$ cat config.mk
export PLATFORM = ihp-sg13g2
export DESIGN_NAME = branch_cond_unit
export DESIGN_NICKNAME = d
export VERILOG_FILES = /design/src/rtl/branch_cond_unit.sv
export SDC_FILE = /design/constraint.sdc
export NUM_CORES = 1
export LEC_CHECK = 0
export BUFFER_PORTS_ARGS = -buffer_cell sg13g2_buf_1
export CORE_MARGIN = 24
export CORE_UTILIZATION = 38
export CTS_CLUSTER_DIAMETER = 120
export DETAILED_ROUTE_END_ITERATION = 8
export PLACE_DENSITY = 0.7
export SYNTH_ARGS = -nofsm -noshare
export SYNTH_HDL_FRONTEND = slang
export SYNTH_SLANG_ARGS = --single-unit
$ cat constraint.sdc
create_clock -name clk -period 1.6 [get_ports clk]
set_clock_uncertainty 0.05 [all_clocks]
set_input_delay 0.16 -clock clk [delete_from_list [all_inputs] [get_ports clk]]
set_output_delay 0.16 -clock clk [all_outputs]
set_load 0.1 [all_outputs]
$ cat src/rtl/branch_cond_unit.sv
// rtl/branch_cond_unit.sv - iterative MSB-first slice comparator producing branch taken/eq/lt
module branch_cond_unit #(
    parameter int WIDTH = 32,
    parameter int SLICE = 8
) (
    input  logic             clk,
    input  logic             reset,
    input  logic             flush,
    input  logic             req_valid,
    output logic             req_ready,
    input  logic [WIDTH-1:0] req_a,
    input  logic [WIDTH-1:0] req_b,
    input  logic [2:0]       req_op,
    output logic             resp_valid,
    input  logic             resp_ready,
    output logic             resp_taken,
    output logic             resp_eq,
    output logic             resp_lt,
    output logic             resp_illegal
);

    localparam int N  = WIDTH / SLICE;
    localparam int IW = (N > 1) ? $clog2(N) : 1;

    typedef enum logic [1:0] {
        S_IDLE,
        S_EVAL,
        S_DONE
    } state_t;

    state_t           state_q, state_d;
    logic [IW-1:0]    idx_q, idx_d;
    logic [WIDTH-1:0] a_q, a_d;
    logic [WIDTH-1:0] b_q, b_d;
    logic [2:0]       op_q, op_d;
    logic             illegal_q, illegal_d;
    logic             eq_q, eq_d;
    logic             lt_q, lt_d;
    logic             taken_q, taken_d;

    logic [SLICE-1:0] slice_a, slice_b;
    logic             slice_lt;
    logic             accept;

    // Branch condition from the final compare flags; illegal opcodes never branch.
    function automatic logic taken_of(input logic [2:0] op, input logic eq, input logic lt);
        case (op)
            3'b000:  taken_of = eq;
            3'b001:  taken_of = !eq;
            3'b010:  taken_of = lt | eq;
            3'b011:  taken_of = !lt & !eq;
            3'b100:  taken_of = lt;
            3'b101:  taken_of = !lt;
            default: taken_of = 1'b0;
        endcase
    endfunction

    assign req_ready    = (state_q == S_IDLE) && reset;
    assign resp_valid   = (state_q == S_DONE);
    assign resp_taken   = taken_q;
    assign resp_eq      = eq_q;
    assign resp_lt      = lt_q;
    assign resp_illegal = illegal_q;
    assign accept       = req_valid && req_ready && !flush;

    // Select the current slice (MSB first); only the top slice carries the sign.
    always_comb begin
        slice_a  = a_q[(N - int'(idx_q)) * SLICE - 1 -: SLICE];
        slice_b  = b_q[(N - int'(idx_q)) * SLICE - 1 -: SLICE];
        slice_lt = (idx_q == '0) ? ($signed(slice_a) < $signed(slice_b)) : (slice_a < slice_b);
    end

    // Next-state and result-register logic; flush forces IDLE and blocks acceptance.
    always_comb begin
        state_d   = state_q;
        idx_d     = idx_q;
        a_d       = a_q;
        b_d       = b_q;
        op_d      = op_q;
        illegal_d = illegal_q;
        eq_d      = eq_q;
        lt_d      = lt_q;
        taken_d   = taken_q;
        case (state_q)
            S_IDLE: begin
                if (accept) begin
                    a_d       = req_a;
                    // Only beq/bne compare against rt; the rest compare against zero.
                    b_d       = (req_op[2:1] == 2'b00) ? req_b : '0;
                    op_d      = req_op;
                    idx_d     = '0;
                    illegal_d = (req_op[2:1] == 2'b11);
                    state_d   = S_EVAL;
                end
            end
            S_EVAL: begin
                if (slice_a != slice_b) begin
                    eq_d    = 1'b0;
                    lt_d    = slice_lt;
                    taken_d = taken_of(op_q, 1'b0, slice_lt);
                    state_d = S_DONE;
                end else if (idx_q == IW'(N - 1)) begin
                    eq_d    = 1'b1;
                    lt_d    = 1'b0;
                    taken_d = taken_of(op_q, 1'b1, 1'b0);
                    state_d = S_DONE;
                end else begin
                    idx_d = idx_q + IW'(1);
                end
            end
            S_DONE: begin
                if (resp_ready) begin
                    state_d = S_IDLE;
                end
            end
            default: state_d = S_IDLE;
        endcase
        if (flush) begin
            state_d = S_IDLE;
        end
    end

    // State and operand registers with synchronous active-low reset.
    always_ff @(posedge clk) begin
        if (!reset) begin
            state_q   <= S_IDLE;
            idx_q     <= '0;
            a_q       <= '0;
            b_q       <= '0;
            op_q      <= '0;
            illegal_q <= 1'b0;
            eq_q      <= 1'b0;
            lt_q      <= 1'b0;
            taken_q   <= 1'b0;
        end else begin
            state_q   <= state_d;
            idx_q     <= idx_d;
            a_q       <= a_d;
            b_q       <= b_d;
            op_q      <= op_d;
            illegal_q <= illegal_d;
            eq_q      <= eq_d;
            lt_q      <= lt_d;
            taken_q   <= taken_d;
        end
    end

endmodule

### Yosys cells after proc, flatten, opt, wreduce, memory -nomap -nowiden

Cells that the tools add are included.
W data, S select, Z words.

| word-level totals | value |
|---|---|
| flip-flop bits (word level) | 75 |
| output and inout bits | 6 |

| cells by class | value |
|---|---|
| add/sub/neg operators | 3 |
| $lt $le $gt $ge | 2 |
| equal/unequal tests | 15 |
| shift-type cells | 2 |
| muxes and demuxes | 19 |
| bitwise gates (word level) | 1 |
| reductions and logical operators | 19 |

Operators by type and width:

| operator | number |
|---|---|
| $shiftx A39 B8 Y8 | 2 |
| $mux W32 | 1 |
| $lt A8 B8 Y1 | 2 |
| $mux W2 | 7 |
| $mux W1 | 8 |
| $ne A8 B8 Y1 | 1 |
| $sub A7 B2 Y8 const B | 1 |
| $eq A2 B2 Y1 const B | 3 |
| $eq A3 B2 Y1 const B | 2 |
| $eq A3 B3 Y1 const B | 2 |
| $logic_not A2 Y1 | 3 |
| $ne A2 B2 Y1 const B | 3 |
| $pmux W2 S3 | 1 |
| $reduce_or A2 Y1 | 3 |
| $pmux W2 S2 | 1 |
| $reduce_and A2 Y1 | 2 |
| $reduce_and A4 Y1 | 1 |
| $reduce_bool A2 Y1 | 2 |
| $sub A3 B2 Y4 const A | 1 |
| $eq A3 B1 Y1 const B | 1 |
| $logic_and A1 B1 Y1 | 3 |
| $logic_not A3 Y1 | 1 |
| $ne A3 B3 Y1 const B | 1 |
| $pmux W1 S3 | 1 |
| other kinds (7) | 8 |

### Longest topological paths before layout

Gate-level depths: netlist of run 1.

| logic depth | value |
|---|---|
| depth in word-level cells | 8 |
| depth in mapped cells | 11 |
| mapped depth without buffers | 8 |

### Least setup slack after synthesis of run 1

OpenSTA, ideal clock, no wires.

| path | value |
|---|---|
| path kind | register to register |
| start point | register idx_q[1] |
| end point | register idx_q[0] |
| arrival | 1.399 ns |
| data required time | 1.426 ns |
| setup slack | 0.028 ns |
| stages on the path, launching flop included | 12 |
| path buffers | 3 |
| clock period less this slack | 1.572 ns |
| cells stage by stage | dfrbpq_1 > buf_16 > buf_16 > mux4_1 > xor2_1 > nor4_2 > nand4_1 > buf_4 > or2_2 > o21ai_1 > mux2_1 > nor2_1 |

| on the way | value |
|---|---|
| longest elaborated chain between the ends | 6 |
| elaborated cells between the ends (all ways) | 9 |
| those cells by class | add/sub (2); eq/ne (4); shift (2); reduce/logical (1) |

Ends and longest elaborated chain:

| element | line | RTL |
|---|---|---|
| from (decl) | 32 | `logic [IW-1:0] idx_q, idx_d;` |
| from (signal assigned) | 137 | `idx_q <= idx_d;` |
| $sub A3 B2 Y4 | 68, 69 |  |
| $sub A7 B2 Y8 | 68, 69 |  |
| $shiftx A39 B8 Y8, on equally long branches | 68, 69 |  |
| $ne A8 B8 Y1 | 97 | `if (slice_a != slice_b) begin` |
| $ne A2 B2 Y1 (no line) | - |  |
| $reduce_and A4 Y1 (no line) (*) | - |  |

Every way passes the cells marked *; elsewhere a longest branch is shown, timed or not.
A chain may end at the register's enable or synchronous reset.

### Worst setup path in the final report of run 1

| path | value |
|---|---|
| start point | register idx_q[0] |
| end point | register idx_q[0] |

| on the way | value |
|---|---|
| longest elaborated chain between the ends | 6 |
| elaborated cells between the ends (all ways) | 13 |
| those cells by class | add/sub (3); eq/ne (4); shift (2); mux (3); reduce/logical (1) |

Ends and longest elaborated chain:

| element | line |
|---|---|
| $sub A3 B2 Y4 | 68, 69 |
| $sub A7 B2 Y8 | 68, 69 |
| $shiftx A39 B8 Y8, on equally long branches | 68, 69 |
| $ne A8 B8 Y1 | 97 |
| $ne A2 B2 Y1 (no line) | - |
| $reduce_and A4 Y1 (no line) | - |

Parallel ways exist; a longest one is shown, timed or not. The select of a mux whose other input is x is not followed.

==> metrics.md, run 1 <==
| Metric | Value |
|---|---|
| Sequential Area | `3678 sq um` |
| Failing checks | `fanout limit, setup timing` |
| DP Area | `8698 sq um` |
| Metal3 wire length | `6326 microns` |
| Commonest non-fill, non-tap cells in the layout | `136 x buf_1, 111 x nand2_1, 75 x tiehi` |
| Fill count | `1009` |
| # port buffers | `77` |
| Worst hold slack | `0.01138 ns` |
| Die Ht | `187.4 microns` |
| WL/cell | `23.62 microns` |
| HP Class | `primary input to flip-flop` |
| Final Util | `55.71%` |
| Worst vdd ir | `6.230 mV` |
| Max-fanout violation count | `1` |
| Req. time, crit path | `1.72 ns` |
| IO Count | `78` |
| Max-slew violations | `0` |
| CP endpoint kind | `flip-flop` |
| Layout area overhead | `42.97%` |
| GP Congestion | `0.5033` |
| Grt ovf | `0` |
| Core area | `18940 sq um` |
| Arr. time, crit path | `1.78 ns` |
| Post-synthesis sequential area ratio | `49.78%` |
| Final setup vio count | `3` |
| Insertion delay to the later sink of the worst-skew pair | `0.30 ns` |
| H-tree depth | `4` |
| Detailed Route Iter0 Violations | `189` |
| Slew HR | `82.86%` |
| Initial antenna violation count | `0` |
| Pre-CTS setup slack | `-0.04849 ns` |
| Top FF cell, synth | `dfrbpq_1` |
| DP HPWL | `12770 microns` |
| Starting Density | `38.97%` |
| Critical path type | `flip-flop to flip-flop` |
| Synthesis-stage register bit count | `75` |
| Highest Signal Layer | `Metal4` |
| Syn Inst Count | `432` |
| Residual DRC count | `0` |
| Nets | `774` |
| CTS tree | `built` |
| Power Dens Cells | `491.1 nW/um^2` |
| Fin Setup TNS | `-0.1202 ns` |
| Row count | `36` |
| Commonest non-fill, non-tap cell in the layout | `buf_1` |
| Vias in the first global route | `3860` |
| Antenna diodes | `0` |
| Worst Tran Pin Value | `0.4298 ns` |
| Fmax | `601.9 MHz` |
| Sink Count | `75` |
| Metal2 wire length | `9654 microns` |
| Unique masters post-synth | `31` |
| Via Count | `3823` |
| Global-route wire length before repair | `25860 microns` |
| Largest net degree at the start of global routing | `17` |
| Routed wl Metal4 | `671 microns` |
| Tap Cells | `0` |
| Ys Warns | `1` |
| Detail Route Antenna Nets | `0` |
| Max-cap check violation count | `0` |
| Syn Area/Cell | `17.09 sq um` |
| Area of the multi-input gates | `3279 sq um` |
| Die width | `187.4 microns` |
| First-pass DRT Iterations | `4` |
| Pleak | `0.5985 uW` |
| Share of layout cells above drive strength 1 | `7.092%` |
| Worst path setup slack after routing | `-0.06150 ns` |
| Maximum clock insertion buffer count | `2` |
| Overall routing resource usage | `6.401%` |
| RSZ-0062 raised after global routing | `true` |
| Root Buffer | `buf_8` |
| Syn Std Cell Area | `7381 sq um` |
| Reg clk slew, reported paths | `0.03 ns` |
| CP max FO | `6` |
| Final wirelength | `16650 microns` |
| Cell area after layout | `10550 sq um` |
| Total CTS buffers | `17` |
| Drt via density | `5.423` |
| Total die area | `35110 sq um` |
| Fin. Hold Viols | `0` |
| Fin crit share | `103.8%` |
| Fin crit period | `1.662 ns` |
| Status | `finished with violations` |
| Crit path launch type | `flip-flop` |
-- synth_stat cells, types with 2 or more instances --
| cell | count | area share, % |
|---|---|---|
| nand2_1 | 111 | 11 |
| a21oi_1 | 77 | 9.5 |
| dfrbpq_1 | 75 | 50 |
| nand3_1 | 37 | 4.5 |
| buf_1 | 26 | 2.6 |
| mux4_1 | 16 | 8.3 |
| nand2b_1 | 13 | 1.6 |
| nor2b_1 | 13 | 1.6 |
| nor2_1 | 10 | 0.98 |
| o21ai_1 | 7 | 0.86 |
| inv_1 | 6 | 0.44 |
| xor2_1 | 5 | 0.98 |
| buf_8 | 4 | 1.3 |
| nor3_1 | 4 | 0.49 |
| buf_16 | 3 | 1.8 |
| a21oi_2 | 2 | 0.39 |
| a221oi_1 | 2 | 0.39 |
| a22oi_1 | 2 | 0.29 |
| and2_1 | 2 | 0.25 |
| mux2_1 | 2 | 0.49 |
| nand4_1 | 2 | 0.29 |
| nor3_2 | 2 | 0.44 |
| or2_1 | 2 | 0.25 |
| xnor2_1 | 2 | 0.39 |
-- state kept, by name, indices dropped and copies added, names as in the netlist --
| name | cells |
|---|---|
| resp_eq | 1 |
| resp_illegal | 1 |
| resp_taken | 1 |
| state_q | 2 |
| resp_lt | 1 |
| a_q | 32 |
| b_q | 32 |
| idx_q | 2 |
| op_q | 3 |
-- worst paths after layout --
check | start | endpoint | slack (ns) | depth (start not counted)
max reg2reg | idx_q[0] | idx_q[0] | -0.06 | 10
min | req_b[28] | b_q[28] | 0.01 | 3
max | idx_q[0] | idx_q[0] | -0.06 | 10
min reg2reg | resp_taken | resp_taken | 0.24 | 2
-- layer usage --
| metal | up-vias | global-route usage [%] |
|---|---|---|
| Metal4 | 0 | 0.2983 |
| Metal5 | - | 0 |
| Metal2 | 1704 | 17.42 |
| Metal3 | 88 | 8.873 |
| Metal1 | 2031 | - |
-- kinds of logic (layout without fill, tap and decap cells) --
logic type             Yosys count  in the layout  share of synthesized area, %
AO/OA/AOI/OAI                   91             91                         11.58
XOR/XNOR                         7              7                         1.377
buffers and inverters           40            239                         6.318
flip-flops                      75             75                         49.78
multiplexers                    18             18                         8.751
other                            1             75                       0.09833
AND/OR/NAND/NOR                200            200                         22.10
-- where the power goes --
group	total (uW)	switching (uW)	internal [uW]
registers	2610	18.9	2590
clock network	2120	618	1500
logic	447	205	243
total	5180	842	4340
-- per-stage QoR --
stage | cells | total power (uW)
6_report | 705 | 5183
5_1_grt | 705 | 5323
3_5_place_dp | 620 | 2974
4_1_cts | 700 | 5194
3_3_place_gp | 620 | 2964
2_1_floorplan | 506 | 2864
-- what timing repair did --
action | 4_1_cts | 5_1_grt
setup buffers | 2 | 3
resized for setup | 5 | 9
pin swaps | 2 | 11
endpoints found under the hold margin | 56 | 1
hold buffers | 56 | 2
setup endpoints to repair | 5 | 6
-- critical path, cell delays in order, from the launching register on --
cell and delay (ns):
dfrbpq_2 0.20, buf_8 0.10, mux4_1 0.26, xor2_1 0.13
nor4_2 0.15, nand4_1 0.14, buf_4 0.12, or2_2 0.16
o21ai_1 0.10, mux2_1 0.11, nor2_1 0.03
-- layout make-up --
| type | count | share of cell area [%] |
|---|---|---|
| Clock buffer | 17 | 7.101 |
| Clock inverter | 5 | 0.2579 |
| Inverter | 6 | 0.3095 |
| Multi-Input combinational cell | 316 | 31.07 |
| Sequential cell | 75 | 34.85 |
| Tie cell | 75 | 5.158 |
| Timing Repair Buffer | 211 | 21.25 |
No activity file was read; power rests on OpenSTA's default activity.
==> run 2: changes to the inputs <==
- PLACE_DENSITY: 0.7 -> 0.67
- clock period: 1.6 -> 1.7 ns (I/O delays scaled with it)
==> run 2 against run 1 <==
The flow finishes with violations (fanout limit). Clock power is 6% lower. Hold slack worse by 0.010 ns. Non-clock buffer count is 20 lower. Die area stayed put. Via count is 3.1% lower. Clock-buffer cell count stayed put. Register-to-register slack better by 0.06 ns. Final cell count is 2.8% lower.
==> metrics.md, run 2 (synthesis results as in run 1) <==
| Metric | Value |
|---|---|
| Status | `finished with violations` |
| Failing checks | `fanout limit` |
| CP max FO | `7` |
| Initial antenna violation count | `0` |
| # port buffers | `77` |
| WL/cell | `23.39 microns` |
| Max-fanout violation count | `1` |
| Dpl cells | `608` |
| Metal3 wire length | `6377 microns` |
| Insertion delay to the later sink of the worst-skew pair | `0.29 ns` |
| Fin. Hold Viols | `0` |
| Via Count | `3705` |
| Global-route wire length before repair | `24960 microns` |
| Sink Count | `75` |
| Drt via density | `5.409` |
| First-pass DRT Iterations | `4` |
| Fin crit share | `99.82%` |
| Maximum clock insertion buffer count | `2` |
| Core area | `18940 sq um` |
| IO Count | `78` |
| Total CTS buffers | `17` |
| Root Buffer | `buf_8` |
| H-tree depth | `4` |
| Layout area overhead | `37.76%` |
| Tot Pwr | `4837 uW` |
| Power Dens Cells | `475.7 nW/um^2` |
| Share of layout cells above drive strength 1 | `7.299%` |
| Antenna diodes | `0` |
| Slowest stage delay, CP | `0.27 ns` |
| Sequential Area | `3678 sq um` |
| Die width | `187.4 microns` |
| Final setup vio count | `0` |
| Residual DRC count | `0` |
| Worst hold slack | `0.0009441 ns` |
| Detailed Route Iter0 Violations | `137` |
| Arr. time, crit path | `1.82 ns` |
| Starting Density | `38.97%` |
| Largest net degree at the start of global routing | `17` |
| Commonest non-fill, non-tap cell in the layout | `buf_1` |
| Pleak | `0.6087 uW` |
| Row count | `36` |
| CP endpoint kind | `flip-flop` |
| Overall routing resource usage | `6.171%` |
| Worst vdd ir | `7.831 mV` |
| Worst path cell trace | `buf_8 -> buf_2 -> mux4_1 -> xor2_1 -> nor3_2 -> nand4_1 -> buf_1 -> or2_2 -> o21ai_1 -> mux2_1 -> nor2_2` |
| Vias in the first global route | `3816` |
| Metal2 wire length | `9227 microns` |
| Req. time, crit path | `1.82 ns` |
| Die Ht | `187.4 microns` |
| Crit path launch type | `flip-flop` |
| Routed wl Metal4 | `415 microns` |
| Tap Cells | `0` |
| Top flop regs | `a_q (32), b_q (32), op_q (3)` |
| Commonest non-fill, non-tap cells in the layout | `131 x buf_1, 111 x nand2_1, 75 x a21oi_1, 75 x tiehi, 73 x dfrbpq_1` |
| GP Congestion | `0.4989` |
| Slew HR | `82.55%` |
| CTS tree | `built` |
| Critical path type | `flip-flop to flip-flop` |
| Nets | `754` |
| RSZ-0062 raised after global routing | `true` |
| Grt ovf | `0` |
| Max-slew violations | `0` |
| Fin crit period | `1.697 ns` |
| Total die area | `35110 sq um` |
| Reg clk slew, reported paths | `0.03 ns` |
| Fmax | `589.3 MHz` |
| HP Class | `primary input to flip-flop` |
| Worst Tran Pin Value | `0.4374 ns` |
| Max-cap check violation count | `0` |
| Detail Route Antenna Nets | `0` |
| Critical path's slowest cell | `mux4_1` |
| Fill count | `1060` |
| Final wirelength | `16020 microns` |
| Area of the multi-input gates | `3260 sq um` |
| Layout Cells excl Fill | `685` |
| DP HPWL | `12670 microns` |
[run 2: area by class of cell]
| type | count | area share, % |
|---|---|---|
| Sequential cell | 75 | 36.17 |
| Multi-Input combinational cell | 316 | 32.07 |
| Timing Repair Buffer | 191 | 18.45 |
| Clock buffer | 17 | 7.370 |
| Tie cell | 75 | 5.353 |
| Inverter | 6 | 0.3212 |
| Clock inverter | 5 | 0.2677 |
[run 2: worst max-delay path: cells and delay by family, from the launching register on]
family / cells / cell delay (ns)
AOI/OAI and AO/OA: 1 / 0.09
xor gates and xnor gates: 1 / 0.13
buffers and inverters: 3 / 0.28
DFF: 1 / 0.19
muxes: 2 / 0.40
and+or+nand+nor: 4 / 0.43
[run 2: path summary, 6_finish.rpt]
path	startpoint	slack, ns	end	cells after the start
worst max-delay path	idx_q[1]	0.003	idx_q[0]	11
worst min-delay path	req_a[12]	0.0009	a_q[12]	3
worst max register to register	idx_q[1]	0.003	idx_q[0]	11
worst min register to register	resp_taken	0.24	resp_taken	2
[run 2: through the flow]
stage | setup TNS, ns | util, % | area (sq um) | worst slack [ns]
after detailed placement | -0.1517 | 45.21 | 8564 | -0.07048
after global placement | -0.009225 | 45.21 | 8564 | -0.009225
final | 0 | 53.68 | 10170 | 0.003143
after CTS | 0 | 52.80 | 10000 | 0.01619
after global routing | -0.5868 | 53.68 | 10170 | -0.1316
after floorplan | 0 | - | 7918 | 0.1278
[run 2: power breakdown]
part           switching, uW  total, uW  internal, uW
Clock                    574       1990          1410
Combinational            188        389           200
Sequential              17.7       2460          2440
[run 2: timing repair]
item,in CTS,in global routing
pin swaps,2,4
setup buffers,7,7
gates resized for setup,2,8
setup endpoints to repair,3,6
hold buffers,37,4
hold endpoints to repair,37,4
[run 2: metal layers]
layer   part of all wire (%)  up-vias  track usage, %
Metal1                     -     1988               -
Metal2                    58     1643           16.39
Metal5                     0        -               0
Metal3                    40       74           9.048
Metal4                   2.6        0         0.06214
==> run 3: changes to the inputs <==
- PLACE_DENSITY: 0.67 -> 0.57
==> run 3 against run 2 <==
The flow still finishes with violations (fanout limit). Register-to-register slack better by 0.02 ns. Hold slack better by 0.0037 ns. Combinational power fell by 2%. Final area rose by 0.11%. Sequential power about the same. Die area unchanged. Non-clock buffer count rose by 5. Critical path depth fell by 1.
==> metrics.md, run 3 (synthesis results as in run 1) <==
| Metric | Value |
|---|---|
| Starting Density | `38.97%` |
| Die Ht | `187.4 microns` |
| Metal3 wire length | `6821 microns` |
| Share of layout cells above drive strength 1 | `5.507%` |
| Fin crit share | `98.35%` |
| RSZ-0062 raised after global routing | `true` |
| H-tree depth | `4` |
| CP max FO | `8` |
| Fin crit period | `1.672 ns` |
| Metal2 wire length | `8803 microns` |
| Layout area overhead | `37.91%` |
| Max-slew violations | `0` |
| Worst path setup slack after routing | `0.02810 ns` |
| Fmax | `598.1 MHz` |
| Hold EP | `a_q[20]` |
| Max-fanout violation count | `1` |
| Layout Cells excl Fill | `690` |
| Total die area | `35110 sq um` |
| Pleak | `0.5995 uW` |
| Maximum clock insertion buffer count | `2` |
| # port buffers | `77` |
| Worst reg2reg path endpoint | `resp_taken` |
| Req. time, crit path | `1.82 ns` |
| Detail Route Antenna Nets | `0` |
| Vias in the first global route | `3720` |
| Row count | `36` |
| Total CTS buffers | `17` |
| CP endpoint kind | `flip-flop` |
| CTS tree | `built` |
| Root Buffer | `buf_8` |
| Crit path launch type | `flip-flop` |
| Arr. time, crit path | `1.79 ns` |
| Failing checks | `fanout limit` |
| Worst vdd ir | `12.90 mV` |
| Reg-to-Reg Start | `idx_q[0]` |
| Antenna diodes | `0` |
| Fill count | `1111` |
| Status | `finished with violations` |
| Max-cap check violation count | `0` |
| Commonest non-fill, non-tap cells in the layout | `141 x buf_1, 111 x nand2_1, 77 x a21oi_1` |
| Sink Count | `75` |
| Worst Reg-to-Reg Cells | `10` |
| Overall routing resource usage | `6.086%` |
| Final setup vio count | `0` |
| Commonest non-fill, non-tap cell in the layout | `buf_1` |
| Critical path type | `flip-flop to flip-flop` |
| Core area | `18940 sq um` |
| Tap Cells | `0` |
| Fin Setup TNS | `0 ns` |
| Worst hold slack | `0.004692 ns` |
| GP Congestion | `0.5155` |
| Initial antenna violation count | `0` |
| Insertion delay to the later sink of the worst-skew pair | `0.30 ns` |
| Dpl cells | `612` |
| First-pass DRT Iterations | `4` |
| Hold path start | `req_a[20]` |
| Worst Tran Pin Value | `0.4286 ns` |
| Top flop regs | `a_q (32), b_q (32), op_q (3)` |
| Fin. Hold Viols | `0` |
| R2R setup slack | `0.03 ns` |
| Via Count | `3615` |
| Final wirelength | `15930 microns` |
| Power Dens Cells | `475.8 nW/um^2` |
| Residual DRC count | `0` |
| Grt ovf | `0` |
| Number of stages on the worst hold path | `3` |
| Nets | `759` |
| Tot Pwr | `4844 uW` |
| HP Class | `primary input to flip-flop` |
| Global-route wire length before repair | `24360 microns` |
| IO Count | `78` |
| Drt via density | `5.239` |
| Reg clk slew, reported paths | `0.03 ns` |
| DP HPWL | `12800 microns` |
| Pre-CTS setup slack | `-0.02776 ns` |
| Die width | `187.4 microns` |
| Largest net degree at the start of global routing | `17` |
| WL/cell | `23.08 microns` |
| Detailed Route Iter0 Violations | `142` |
| Routed wl Metal4 | `290 microns` |
| Slew HR | `82.91%` |
[run 3: cell types whose count changed in the layout (fill, tap and decap cells not counted), sizes merged]
cell | before | now
buf | 167 | 168
dlygate4sd3 | 41 | 45
[run 3: stage by stage]
stage	utilization (%)	area, sq um
floorplan	-	7918
finish	53.74	10180
global placement	45.21	8564
global route	53.74	10180
CTS	52.89	10020
detailed placement	45.21	8564
[run 3: what timing repair did]
item	CTS	global route
hold endpoints to repair	41	4
setup buffers	1	10
gates cloned	0	0
setup endpoints to repair	2	6
hold buffers	41	4
gates resized for setup	1	4
pin swaps	1	5
[run 3: area by class of cell]
type	instances	area [sq um]	share of cell area [%]
Clock buffer	17	749.3	7.362
Clock inverter	5	27.22	0.2674
Inverter	6	32.66	0.3209
Multi-Input combinational cell	316	3250	31.93
Sequential cell	75	3678	36.13
Tie cell	75	544.3	5.348
Timing Repair Buffer	196	1898	18.65
[run 3: critical path, stage by stage (launching register included)]
cell and delay, ns:
dfrbpq_2 0.19, buf_8 0.10, mux4_1 0.26, xor2_1 0.12
nor4_2 0.18, nand4_1 0.16, buf_2 0.14, a21oi_1 0.08
nor3_1 0.05, mux2_1 0.13, o21ai_1 0.09
[run 3: power by group]
part / total, uW / switching, uW / internal (uW)
sequential: 2460 / 17.4 / 2440
combinational: 381 / 182 / 199
clock: 2000 / 588 / 1420
total: 4840 / 787 / 4060
[run 3: worst max path at each step]
stage	from	endpoint	slack [ns]	cells after the start
final	idx_q[0]	resp_taken	0.03	10
after global routing	idx_q[0]	idx_q[0]	-0.11	10
after CTS	idx_q[1]	idx_q[0]	0.01	10
after detailed placement	idx_q[1]	resp_taken	-0.03	10
after global placement	idx_q[0]	resp_taken	0.02	10
after floorplan	idx_q[1]	idx_q[0]	0.13	11
[run 3: routing by layer]
metal	part of all wire [%]	GRT usage, %	vias to the layer above
Metal5	0.075	0	-
Metal4	1.8	0.08700	2
Metal3	43	9.581	56
Metal2	55	15.30	1562
Metal1	-	-	1995
